### src/rtl/fetch_stage_pkg.sv
// Shared MIPS pipeline definitions: NOP encoding, instruction field positions
// and jump-target formation.
package fetch_stage_pkg;

    localparam logic [31:0] NOP = 32'h0000_0000;

    localparam int OP_HI    = 31;
    localparam int OP_LO    = 26;
    localparam int RS_HI    = 25;
    localparam int RS_LO    = 21;
    localparam int RT_HI    = 20;
    localparam int RT_LO    = 16;
    localparam int RD_HI    = 15;
    localparam int RD_LO    = 11;
    localparam int SHAMT_HI = 10;
    localparam int SHAMT_LO = 6;
    localparam int FUNCT_HI = 5;
    localparam int FUNCT_LO = 0;
    localparam int IMM_HI   = 15;
    localparam int IMM_LO   = 0;

    // J-type target: upper nibble of the delay-free PC+4, 26-bit index, word aligned.
    function automatic logic [31:0] jump_target(input logic [31:0] pc_plus4,
                                                input logic [31:0] instr);
        return {pc_plus4[31:28], instr[25:0], 2'b00};
    endfunction

endpackage

### src/rtl/fetch_skid_buffer.sv
// One-entry hold register that parks the in-flight fetch word while the
// pipeline is stalled. Clear beats load beats drain.
module fetch_skid_buffer (
    input  logic        clk,
    input  logic        rst,
    input  logic        load,
    input  logic        drain,
    input  logic        clear,
    input  logic [31:0] load_instr,
    input  logic [31:0] load_pc_plus4,
    output logic        hold_valid,
    output logic [31:0] hold_instr,
    output logic [31:0] hold_pc_plus4
);

    always_ff @(posedge clk or posedge rst) begin
        if (rst) begin
            hold_valid <= 1'b0;
        end else if (clear) begin
            hold_valid <= 1'b0;
        end else if (load) begin
            hold_valid <= 1'b1;
        end else if (drain) begin
            hold_valid <= 1'b0;
        end
    end

    // Payload is only meaningful while hold_valid is set, so it carries no reset.
    always_ff @(posedge clk) begin
        if (load && !clear) begin
            hold_instr    <= load_instr;
            hold_pc_plus4 <= load_pc_plus4;
        end
    end

endmodule

### src/rtl/fetch_stage.sv
// MIPS instruction-fetch stage with IF/ID register: owns the PC, drives a
// 1-cycle-latency instruction memory, survives stalls and flushes on redirects.
module fetch_stage
    import fetch_stage_pkg::*;
#(
    parameter logic [31:0] PC_RESET    = 32'h0000_0000,
    parameter int          IMEM_ADDR_W = 10
) (
    input  logic                   clk,
    input  logic                   rst,
    input  logic                   stall,
    input  logic                   jump,
    input  logic                   branch_taken,
    input  logic [31:0]            branch_target,
    output logic                   imem_en,
    output logic [IMEM_ADDR_W-1:0] imem_addr,
    input  logic [31:0]            imem_rdata,
    output logic                   id_valid,
    output logic [31:0]            id_instr,
    output logic [31:0]            id_pc_plus4,
    output logic [5:0]             op_code,
    output logic [4:0]             rs,
    output logic [4:0]             rt,
    output logic [4:0]             rd,
    output logic [4:0]             shamt,
    output logic [5:0]             funct,
    output logic [15:0]            imm16
);

    logic [31:0] pc_f;
    logic        inflight_valid;
    logic [31:0] inflight_pc;
    logic        hold_valid;
    logic [31:0] hold_instr;
    logic [31:0] hold_pc_plus4;

    logic        flush;
    logic        issue;
    logic [31:0] redirect_pc;

    // A jump only counts when ID holds a real instruction; branch outranks it.
    always_comb begin
        flush       = branch_taken | (jump & id_valid);
        issue       = ~flush & ~stall;
        redirect_pc = branch_taken ? branch_target : jump_target(id_pc_plus4, id_instr);
    end

    assign imem_en   = issue & ~rst;
    assign imem_addr = pc_f[IMEM_ADDR_W+1:2];

    fetch_skid_buffer u_skid (
        .clk          (clk),
        .rst          (rst),
        .load         (stall & inflight_valid & ~flush),
        .drain        (issue & hold_valid),
        .clear        (flush),
        .load_instr   (imem_rdata),
        .load_pc_plus4(inflight_pc + 32'd4),
        .hold_valid   (hold_valid),
        .hold_instr   (hold_instr),
        .hold_pc_plus4(hold_pc_plus4)
    );

    always_ff @(posedge clk or posedge rst) begin
        if (rst) begin
            pc_f           <= PC_RESET;
            inflight_valid <= 1'b0;
            id_valid       <= 1'b0;
            id_instr       <= NOP;
            id_pc_plus4    <= 32'h0;
        end else if (flush) begin
            pc_f           <= redirect_pc;
            inflight_valid <= 1'b0;
            id_valid       <= 1'b0;
            id_instr       <= NOP;
        end else if (stall) begin
            inflight_valid <= 1'b0;
        end else begin
            pc_f           <= pc_f + 32'd4;
            inflight_valid <= 1'b1;
            // A parked word is older than the one arriving now, so it goes first.
            if (hold_valid) begin
                id_valid    <= 1'b1;
                id_instr    <= hold_instr;
                id_pc_plus4 <= hold_pc_plus4;
            end else if (inflight_valid) begin
                id_valid    <= 1'b1;
                id_instr    <= imem_rdata;
                id_pc_plus4 <= inflight_pc + 32'd4;
            end else begin
                id_valid    <= 1'b0;
                id_instr    <= NOP;
            end
        end
    end

    always_ff @(posedge clk) begin
        if (issue) begin
            inflight_pc <= pc_f;
        end
    end

    assign op_code = id_instr[OP_HI:OP_LO];
    assign rs      = id_instr[RS_HI:RS_LO];
    assign rt      = id_instr[RT_HI:RT_LO];
    assign rd      = id_instr[RD_HI:RD_LO];
    assign shamt   = id_instr[SHAMT_HI:SHAMT_LO];
    assign funct   = id_instr[FUNCT_HI:FUNCT_LO];
    assign imm16   = id_instr[IMM_HI:IMM_LO];

endmodule

### config.mk
export PLATFORM = asap7
export DESIGN_NAME = fetch_stage
export DESIGN_NICKNAME = d
export VERILOG_FILES = /design/src/rtl/fetch_stage_pkg.sv /design/src/rtl/fetch_skid_buffer.sv /design/src/rtl/fetch_stage.sv
export SDC_FILE = /design/constraint.sdc
export NUM_CORES = 1
export LEC_CHECK = 0
export BUFFER_PORTS_ARGS = -buffer_cell BUFx2_ASAP7_75t_R
export CELL_PAD_IN_SITES_DETAIL_PLACEMENT = 1
export CELL_PAD_IN_SITES_GLOBAL_PLACEMENT = 1
export CORE_MARGIN = 0.5
export CORE_UTILIZATION = 46
export CORNER = BC
export DETAILED_ROUTE_END_ITERATION = 8
export PLACE_DENSITY = 0.81
export SYNTH_ARGS = -nofsm -noshare
export SYNTH_HDL_FRONTEND = slang
export SYNTH_HIERARCHICAL = 1
export SYNTH_MINIMUM_KEEP_SIZE = 0
export SYNTH_SLANG_ARGS = --single-unit
### constraint.sdc
# times in ps, capacitances in fF
create_clock -name clk -period 450 [get_ports clk]
set_input_delay 67.5 -clock clk [delete_from_list [all_inputs] [get_ports clk]]
set_output_delay 67.5 -clock clk [all_outputs]
set_load 2 [all_outputs]
Word-level counts from Yosys, hierarchy flattened
Index checks and enable logic that the tools add are counted.
- add/sub/neg operators: 2
- equal/unequal tests: 1
- multiplexer cells: 18
- bitwise logic cells: 10
- reduce and logical (&&, ||, !) cells: 5
- operator list (operator ; count):
    32-bit 2-to-1 mux ; 9
    32-bit by 3-bit adder with 32-bit output (second input constant) ; 2
    1-bit 2-to-1 mux ; 9
    1-bit AND ; 6
    1-bit NOT ; 3
    3-bit AND reduction ; 1
    3-bit nonzero test ; 1
    2-bit by 1-bit inequality test with 1-bit output (second input constant) ; 1
    2-bit nonzero test ; 1
    1-bit logical AND ; 1
    1-bit zero test ; 1
    1-bit bitwise OR ; 1
- bits in registers: 195
- bits of input ports: 69
- output and inout bits: 124
- word-level logic and storage cells: 45

Depth between registers and ports, before layout
Gate-level depths: netlist of the first run.
- depth in word-level cells: 8
- depth in mapped cells: 10
- depth with buffers taken out: 7

Hierarchy
The synthesis of the first run kept the hierarchy.
- by module, submodules not included (module ; instances ; cells each ; area an instance (sq um) ; sequential area each (sq um)):
    fetch_stage ; 1 ; 858 ; 116.742 ; 46.481
    fetch_skid_buffer ; 1 ; 284 ; 37.835 ; 19.041

Least setup slack after synthesis of the first run
OpenSTA, ideal clock, no wires.
- path type: input to output
- from: input rst
- to: output imem_en
- arrival time: 318.8 ps
- required time: 382.5 ps
- path slack: 63.7 ps
- cell stages on the path: 2
- path buffers: 0
- path through: INVx1 > AND2x2
- word-level cells in the longest chain between the ends: 2
- ends and longest elaborated chain (element ; line ; RTL):
    start: declaration ; fetch_stage.sv:10 ; input logic rst,
    1-bit NOT ; fetch_stage.sv:48 ; assign imem_en = issue & ~rst;
    1-bit AND ; fetch_stage.sv:48 ;
    end: declaration ; fetch_stage.sv:15 ; output logic imem_en,
Every way passes these cells.

Final worst setup path of the first run
- from: register id_valid
- to: output imem_en
- word-level cells in the longest chain between the ends: 5
- ends and longest elaborated chain (element ; line ; RTL):
    start: declaration ; fetch_stage.sv:18 ; output logic id_valid,
    start signal: assignment ; fetch_stage.sv:68 ; id_valid <= 1'b0;
    start signal: assignment ; fetch_stage.sv:74 ; id_valid <= 1'b0;
    start signal: assignment ; fetch_stage.sv:83 ; id_valid <= 1'b1;
    1-bit AND ; fetch_stage.sv:43 ; flush = branch_taken | (jump & id_valid);
    1-bit bitwise OR ; fetch_stage.sv:43 ;
    1-bit NOT ; fetch_stage.sv:44 ; issue = ~flush & ~stall;
    1-bit AND ; fetch_stage.sv:44 ;
    1-bit AND ; fetch_stage.sv:48 ;
Every way passes these cells.

==> results of run 1 <==
## path summary, 6_finish.rpt
path | from | endpoint | cells after the start
worst max-delay path | id_valid | imem_en | 5
worst min-delay path | branch_target[18] | pc_f[18] | 3
worst max register to register | inflight_pc[2] | u_skid/hold_pc_plus4[31] | 7
worst min register to register | id_pc_plus4[24] | id_pc_plus4[24] | 1
max in group asynchronous | rst | id_pc_plus4[13] | 4
min in group asynchronous | rst | u_skid/hold_valid | 3
## synthesized netlist by cell type (4+ instances only)
cell,n
AOI221x1,4
XNOR2x2,4
OA211x2,54
NAND2x1,46
AOI211x1,4
OAI21x1,24
AOI21x1,25
AO22x1,8
OA21x2,40
BUFx12f,6
AND3x1,78
AO21x2,60
AO221x1,36
NOR2x1,13
OR3x1,51
AND4x1,4
BUFx2,119
BUFx4f,6
DFFASRHQNx1,99
DFFHQNx1,96
INVx1,163
OR4x1,30
BUFx6f,7
OA22x2,5
AOI22x1,40
AO211x2,4
AO21x1,31
XOR2x2,13
OR2x2,16
AND2x2,33
OR5x1,8
## where the power goes
group          internal, mW  leakage (nW)  switching, mW  total, mW
Clock                 0.280          4.87          0.267      0.547
Sequential            0.787          26.1         0.0932      0.880
Combinational         0.267          56.9          0.260      0.527
## metal layers
layer / track usage / vias to the layer above / part of all wire
M1: - / 4161 / -
M2: 0.2631 / 6327 / 0.38
M3: 0.2464 / 639 / 0.51
M4: 0.03343 / 128 / 0.087
M5: 0.02450 / 0 / 0.030
M6: 0 / 0 / 0
M7: 0 / - / 0
## layout make-up
class,instances,area (µm²)
flip-flops and latches,195,65.52
well taps,134,3.907
clock inverters,10,1.268
clock buffers,22,4.257
repair buffers,207,15.41
multi-input cells,639,69.43
fillers,2244,158.8
tie cells,99,4.330
inverters,165,7.290
## timing repair
action                    CTS  global route
setup buffers               0             0
hold endpoints to repair    1             0
hold buffers                1             0
## cell families (layout without fill, tap and decap cells)
kind of cell	Yosys count	in the layout	share of synthesized area
other	2	99	0.0005659
XOR/XNOR	17	17	0.01764
buffers and inverters	306	404	0.1264
flip-flops	195	195	0.4239
AND/OR/NAND/NOR	282	282	0.1656
AO/OA/AOI/OAI	340	340	0.2659
## registers in the layout, summed over array words and instances (netlist names), 32 cells and up
name	cells
id_instr	32
u_skid/hold_instr	32
u_skid/hold_pc_plus4	32
id_pc_plus4	32
pc_f	32
inflight_pc	32
## worst max-delay path, stage by stage, from the launching register on
cell         delay [ps]
DFFASRHQNx1          53
INVx2                17
AO211x2              44
INVx1                54
AND2x2               30
BUFx2                16
## through the flow
step           std cells  setup slack, ps
5_1_grt             1471            80.03
4_1_cts             1471            95.29
3_5_place_dp        1438            72.56
2_1_floorplan       1239            63.69
6_report            1471            93.00
3_3_place_gp        1438            77.54
## placed cells by master (no fill, tap or decap), types with 2 or more instances in the layout
cell           n
OA22x2         5
INVx5          4
AO22x1         8
OR2x2         16
OA21x2        40
INVx6          2
AOI211x1       4
XNOR2x2        4
BUFx3         12
BUFx2        194
DFFASRHQNx1   99
TIEHIx1       99
AND3x1        78
OR5x1          8
OAI21x1       24
OR4x1         30
OA211x2       54
INVx1        162
AO221x1       36
AOI21x1       25
NOR3x1         2
AO32x1         2
NAND2x1       46
OR3x1         51
AO21x1        31
NOR2x1        13
XOR2x2        13
BUFx12         2
DFFHQNx1      96
AO211x2        4
BUFx8          2
BUFx10        16
INVx2          2
INVx4          2
BUFx6f         2
AND4x1         4
AOI221x1       4
AND2x2        33
AOI22x1       40
AO21x2        60
==> impl_metrics.ini, run 1 <==
[placed_design]
gp_congestion = 0.5643
hpwl_mm = 2.417
placed_cell_area_um2 = 165.8
port_buffers = 192

[route]
dr_wl_m3_mm = 1.807
drt_pass1_iterations = 4
drc = 0
vias_per_cell = 7.651
final_antenna_net_count = 0
wl_m4_um = 311
drt_iter0_drc = 256
num_vias = 11255
m2_length_mm = 1.345
wirelength_mm = 3.570
wl_per_cell_um = 2.427

[global_route]
grt_pass1_wl_mm = 5.507
grt_max_degree = 76
grt-ovfl-total = 0
grt_pass1_vias = 10772
grtUsageTotal = 0.1167

[sta]
slew_headroom = 0.3131
finClkSkew_ps = 6.145
whs_ps = 13.74
slew_viol_final = 0
period_share = 0.7933
min_period_ps = 357.0
finalHoldViolCount = 0
fmax_mhz = 2801
worstMarginPinSlew_ps = 219.8
setup_tns_ps = 0
setup_viol = 0
rsz0062_at_grt = false

[setup_path]
critical_path_class = flop to output pin
arrival_ps = 290
r2r_slack_ps = 131
start_kind = flop
crit_path_max_fanout = 17
crit_path_end_kind = output pin
required_ps = 383

[finish]
diodes = 0
layout-drive-gt1-share = 0.3553
final_cell_area_um2 = 171.4
area_growth_pct = 10.89
final_util = 0.5192
num-nets-final = 1393

[logic_synthesis]
syn_avg_cell_area_um2 = 0.1354
syn_inst = 1142
netlist_area_um2 = 154.6
yosys_warnings = 33
synth_largest_area_cell = DFFASRHQNx1
async_flop_share = 0.5077
ys_ff_latch = 195
synth_area_leaders = DFFASRHQNx1 (24%), DFFHQNx1 (18%), BUFx2 (5.6%)
ys.flop_type = DFFASRHQNx1
synth_top_area_frac = 0.2428
ys_types = 42
seq_area_frac_synth = 0.4239

[clock_network]
cts_tree = built
cts_buffers = 17
cts_sinks = 195
cts-root-buf = BUFx4
htree_levels = 4
clk_path_buf_depth = 2
clock_latency_ps = 67
clk_pin_slew_ps = 19
ctsResizeCount = 0

[run]
drv_cap = 0

[min_path]
hp-class = input pin to flop

[floorplan]
start_util = 0.4682
fp.dieW_um = 19.33
fp-row-count = 67
core_um2 = 330.2
fp.dieH_um = 19.33
die-area_um2 = 373.7
ios = 193

[pwr]
p_total_mw = 1.955
leakagePower_nw = 87.82
power_density_mw_per_mm2 = 11400
irDropWorstVdd_mv = 3.328

[outcome]
status = finished clean
Note: power is estimated with default switching activity, not from simulation.
==> inputs of run 2 (changes only) <==
- ABC_AREA: not set -> 1
- CORE_UTILIZATION: 46 -> 47
- clock period: 450 -> 340 ps (I/O delays scaled with it)
==> run 2 against run 1 <==
Compared with the run above: sequential power is 26% higher; cell count up 18%; first-iteration DRC count down 41%; clock skew about the same; area after synthesis is 15% higher; die area is 12% higher; critical endpoint is now u_skid/hold_instr[8].
==> impl_metrics.ini, run 2 <==
[route]
drt_iter0_drc = 152
drc = 0
final_antenna_net_count = 0
m2_length_mm = 1.542
wirelength_mm = 3.813
vias_per_cell = 6.987
num_vias = 12080
dr_wl_m3_mm = 1.898
wl_m4_um = 276
wl_per_cell_um = 2.205
drt_pass1_iterations = 4

[placed_design]
port_buffers = 192
placed_cell_area_um2 = 190.9
pre_cts_slack_ps = 52.93
hpwl_mm = 2.742
gp_congestion = 0.5433

[finish]
final_cell_area_um2 = 198.4
area_growth_pct = 11.40
layout-drive-gt1-share = 0.2470
n_fill_cell = 2633
diodes = 0
regArea_um2 = 65.52
num-nets-final = 1643
final_cell_mix = BUFx2 (223), INVx1 (189), NAND2x1 (158)
layout.cells.most_common = BUFx2
multi_input_area_um2 = 91.23

[setup_path]
cpLargestDelayFamily = simple AND/OR/NAND/NOR gates
path_cells = NOR2x2, NOR2x2, NAND2x2, NOR2x2, BUFx6f, NAND3x1, NAND2x1
crit_top_cell = NOR2x2
crit_start = id_valid
reg2regPathDepth = 7
crit_path_end_kind = flop
path_depth = 7
cp.buffers_inverters = 1
rr_endpoint = u_skid/hold_instr[8]
arrival_ps = 340
critPathMaxStageDelay_ps = 50
required_ps = 401
critPathCapture = u_skid/hold_instr[8]
start_kind = flop
rr_startpoint = id_valid
critical_path_class = flop to flop
crit_path_max_fanout = 65
slowest_stage = DFFASRHQNx1
r2r_slack_ps = 62

[logic_synthesis]
netlist_area_um2 = 178.1
yosys_warnings = 33
async_flop_share = 0.5077
syn_avg_cell_area_um2 = 0.1312
synth_comb_area_leader = simple AND/OR/NAND/NOR gates
synth_compound_area_frac = 0.2412
ys.flop_type = DFFASRHQNx1
syn_inst = 1358
synth_xor_area_frac = 0.01621
synth_largest_area_cell = DFFASRHQNx1
synth.most_common_cell = INVx1
synthAdderAreaFrac = 0
synthTopCellsByCount = INVx1 (191), NAND2x1 (158), OAI21x1 (123)
ys_ff_latch = 195
seq_area_frac_synth = 0.3678
synth_area_leaders = DFFASRHQNx1 (21%), DFFHQNx1 (16%), OAI21x1 (8.1%)
synth_top_area_frac = 0.2107
ys_types = 34
yosys.area_share.simple = 0.2544

[clock_network]
htree_levels = 4
clock_latency_ps = 66
cts_buffers = 17
cts_tree = built
clk_path_buf_depth = 2
cts-root-buf = BUFx4
cts_sinks = 195
ctsResizeCount = 0
clk_pin_slew_ps = 14

[pwr]
p_total_mw = 2.613
power_density_mw_per_mm2 = 13170
leakagePower_nw = 101.9
irDropWorstVdd_mv = 4.040

[sta]
min_period_ps = 278.5
fmax_mhz = 3591
period_share = 0.8190
slew_viol_final = 0
rsz0062_at_grt = false
worstMarginPinSlew_ps = 159.2
whs_ps = 2.982
finClkSkew_ps = 6.186
setup_slack_ps = 61.53
slew_headroom = 0.5025
finalHoldViolCount = 0
setup_tns_ps = 0
setup_viol = 0

[floorplan]
core_um2 = 371.6
fp.dieW_um = 20.47
ios = 193
die-area_um2 = 418.9
start_util = 0.4793
fp-row-count = 71
fp.dieH_um = 20.47

[global_route]
grt_pass1_vias = 11839
grtUsageTotal = 0.1138
grt_max_degree = 69
grt-ovfl-total = 0
grt_pass1_wl_mm = 6.028

[outcome]
status = finished clean

[min_path]
hp-class = input pin to flop
hold_path_startpoint = branch_target[25]

[run]
drv_cap = 0
[run 2: changes by cell type after synthesis, sizes merged, moves of 32 or more]
cell | before | now
AO22 | 8 | 77
NAND2 | 47 | 167
AND3 | 78 | 9
OA211 | 54 | 5
OAI21 | 24 | 123
OR3 | 51 | 0
AO221 | 36 | 0
NAND3 | 0 | 70
INV | 165 | 197
NOR2 | 13 | 129
[run 2: through the flow]
step	instances	util
5_1_grt	1729	0.5340
4_1_cts	1728	0.5338
3_3_place_gp	1669	0.5136
3_5_place_dp	1669	0.5136
2_1_floorplan	1455	-
6_report	1729	0.5340
[run 2: worst reg2reg max path: stages, from the launching register on]
cell and delay [ps]:
DFFASRHQNx1 50, NOR2x2 14, NOR2x2 24, NAND2x2 43, NOR2x2 24, BUFx6f 40
NAND3x1 71, NAND2x1 10
[run 2: report_power, final]
part / internal, mW / leakage, nW / switching [mW]
Clock: 0.422 / 5.09 / 0.325
Combinational: 0.320 / 70.8 / 0.441
Sequential: 0.992 / 26.0 / 0.113
[run 2: what timing repair did]
item,in CTS,in global routing
hold endpoints to repair,26,1
endpoints found under the setup margin,0,0
setup buffers,0,0
hold buffers,27,1
[run 2: kinds of logic after synthesis]
logic type / Yosys count
AOI/OAI and AO/OA: 361
xor gates and xnor gates: 18
buffers and inverters: 341
DFF: 195
other: 2
and+or+nand+nor: 441
[run 2: metal layers]
layer	GRT usage	vias to the layer above	share of wire
M1	-	4667	-
M2	0.2673	6718	0.40
M3	0.2353	580	0.50
M4	0.02672	115	0.072
M5	0.02459	0	0.025
M6	0	0	0
M7	0	-	0
[run 2: how the worst min path moves through the flow]
| stage | end | slack [ps] | depth (start not counted) |
|---|---|---|---|
| after detailed placement | id_pc_plus4[14] | 40 | 1 |
| after CTS | u_skid/hold_instr[25] | 0.06 | 3 |
| after floorplan | u_skid/hold_valid | 37 | 1 |
| after global routing | pc_f[25] | 0.03 | 3 |
| final | pc_f[25] | 3 | 3 |
| after global placement | id_pc_plus4[17] | 39 | 1 |
[run 2: layout make-up]
class / count / area share
Tie cell: 99 / 0.02182
Inverter: 197 / 0.04423
Tap cell: 142 / 0.02087
Multi-Input combinational cell: 820 / 0.4597
Timing Repair Buffer: 244 / 0.09522
Clock buffer: 28 / 0.02616
Clock inverter: 4 / 0.001763
Sequential cell: 195 / 0.3302
==> inputs of run 3 (changes only) <==
- ABC_AREA: 1 -> 0
- CORE_UTILIZATION: 47 -> 41
- PLACE_DENSITY: 0.81 -> 0.76
- clock period: 340 -> 240 ps (I/O delays scaled with it)
==> run 3 against run 2 <==
Compared with the run above: combinational power rose by 48%; first-iteration DRC count up 110%; via count fell by 0.83%; final area shrank 7.1%.
==> impl_metrics.ini, run 3 (synthesis results as in run 1) <==
[pwr]
p_sw_mw = 1.156
pwr-share-clk = 0.284
irDropWorstVdd_mv = 7.620
power_frac_seq = 0.418
pwr-share-comb = 0.297
p_int_mw = 2.628
leakagePower_nw = 99.26
swShare = 0.3056
p_total_mw = 3.785
power_density_mw_per_mm2 = 20520

[sta]
min_period_ps = 236.1
slew_headroom = 0.6032
finalHoldViolCount = 0
setup_slack_ps = 3.911
slew_viol_final = 0
whs_ps = 4.176
period_share = 0.9837
fmax_mhz = 4236
setup_viol = 0
finClkSkew_ps = 4.776
worstMarginPinSlew_ps = 127.0

[global_route]
m2_usage = 0.2604
grt-ovfl-total = 0
grt_max_degree = 87
grt_pass1_vias = 11322
grt_util_m4 = 0.03048
busiest_layer = M2
grt.m3_usage = 0.2366
grt_pass1_wl_mm = 5.920
grtUsageTotal = 0.1127

[clock_network]
cts_sinks = 195
clk_pin_slew_ps = 15
cts_tree = built
htree_levels = 4
cts-root-buf = BUFx4
cts_buffers = 17
clk_path_buf_depth = 2
clock_latency_ps = 65

[route]
final_antenna_net_count = 0
wirelength_mm = 3.825
wl_per_cell_um = 2.352
num_vias = 11980
dr_wl_m3_mm = 1.921
drt_pass1_iterations = 4
m2_length_mm = 1.447
wl_m4_um = 370
drc = 0
vias_per_cell = 7.368
drt_iter0_drc = 318

[floorplan]
ios = 193
core_um2 = 370.6
die-area_um2 = 416.8
fp.dieW_um = 20.42
fp-row-count = 71
fp.dieH_um = 20.42
start_util = 0.4171

[finish]
multi_input_area_um2 = 69.46
num-nets-final = 1540
diodes = 0
area_growth_pct = 19.31
n_fill_cell = 2490
final_cell_mix = BUFx2 (275), INVx1 (161), DFFASRHQNx1 (99), TIEHIx1 (99), DFFHQNx1 (95)
final_util = 0.4976
layout-drive-gt1-share = 0.4218
final_cell_area_um2 = 184.4
layout.cells.most_common = BUFx2
regArea_um2 = 65.54

[placed_design]
port_buffers = 192
gp_congestion = 0.5632
hpwl_mm = 2.599
pre_cts_slack_ps = 3.278
placed_cell_area_um2 = 171.8

[setup_path]
crit_top_cell = OR5x1
path_depth = 6
critical_path_class = flop to flop
slowest_stage = DFFHQNx2
required_ps = 298
cpLargestDelayFamily = simple AND/OR/NAND/NOR gates
arrival_ps = 294
cp.buffers_inverters = 1
start_kind = flop
crit_start = inflight_pc[2]
rr_startpoint = inflight_pc[2]
crit_path_end_kind = flop
crit_path_max_fanout = 4
critPathMaxStageDelay_ps = 43
reg2regPathDepth = 6
path_cells = OR5x1, OR3x1, OR4x1, BUFx3, OR5x1, OA211x2

[min_path]
hold_path_depth = 4
hold_path_startpoint = branch_target[27]
hp-class = input pin to flop

[outcome]
status = finished clean

[run]
drv_cap = 0
==> run 3: cell count changes in the layout (fill, tap and decap cells not counted), moves of 52 or more <==
cell / change
NAND2x1: -112
NOR2x1: -108
OAI21x1: -99
NAND3x1: -70
AND3x1: +69
AO22x1: -69
AO21x2: +59
BUFx3: +57
BUFx2: +52
==> run 3: final cells by class <==
type / instances / share of cell area
Multi-Input combinational cell: 639 / 0.3766
Timing Repair Buffer: 354 / 0.1504
Clock buffer: 24 / 0.02680
Sequential cell: 195 / 0.3554
Tie cell: 99 / 0.02348
Inverter: 165 / 0.03969
Clock inverter: 8 / 0.005139
Tap cell: 142 / 0.02245
==> run 3: path summary, 6_finish.rpt <==
kind                                endpoint  slack [ps]
max in group asynchronous        id_instr[9]         143
hold / removal                      pc_f[27]           4
setup reg to reg             id_pc_plus4[31]           4
min in group asynchronous  u_skid/hold_valid           6
hold reg to reg               id_pc_plus4[2]          39
setup / recovery             id_pc_plus4[31]           4
==> run 3: tightest hold or removal path: stages <==
cell,delay [ps]
BUFx2,10
BUFx2,13
AOI22x1,8
AOI211x1,12
==> run 3: power by group through the flow <==
stage	combinational (mW)	sequential, mW	clock [mW]
after floorplan	0.813	1.63	0
final	1.13	1.58	1.08
after global routing	1.18	1.60	1.12
after detailed placement	1.09	1.62	0
after CTS	1.13	1.59	1.09
after global placement	1.08	1.61	0
==> run 3: metrics by stage <==
step | setup TNS (ps) | std cells
finish | 0 | 1626
floorplan | -14.66 | 1239
CTS | 0 | 1623
global route | -0.2692 | 1626
detailed placement | 0 | 1505
global placement | 0 | 1505
==> run 3: timing repair <==
item / 4_1_cts / 5_1_grt
setup endpoints to repair: 1 / 1
hold endpoints to repair: 73 / 1
hold buffers: 81 / 1
setup buffers: 4 / 2
pin swaps: 1 / 0
gates cloned: 1 / 0
gates resized for setup: 4 / 0
==> run 3: routing by layer <==
metal,part of all wire,vias to the layer above
M3,0.50,732
M5,0.022,0
M1,-,4455
M7,0,-
M4,0.097,122
M6,0,0
M2,0.38,6671
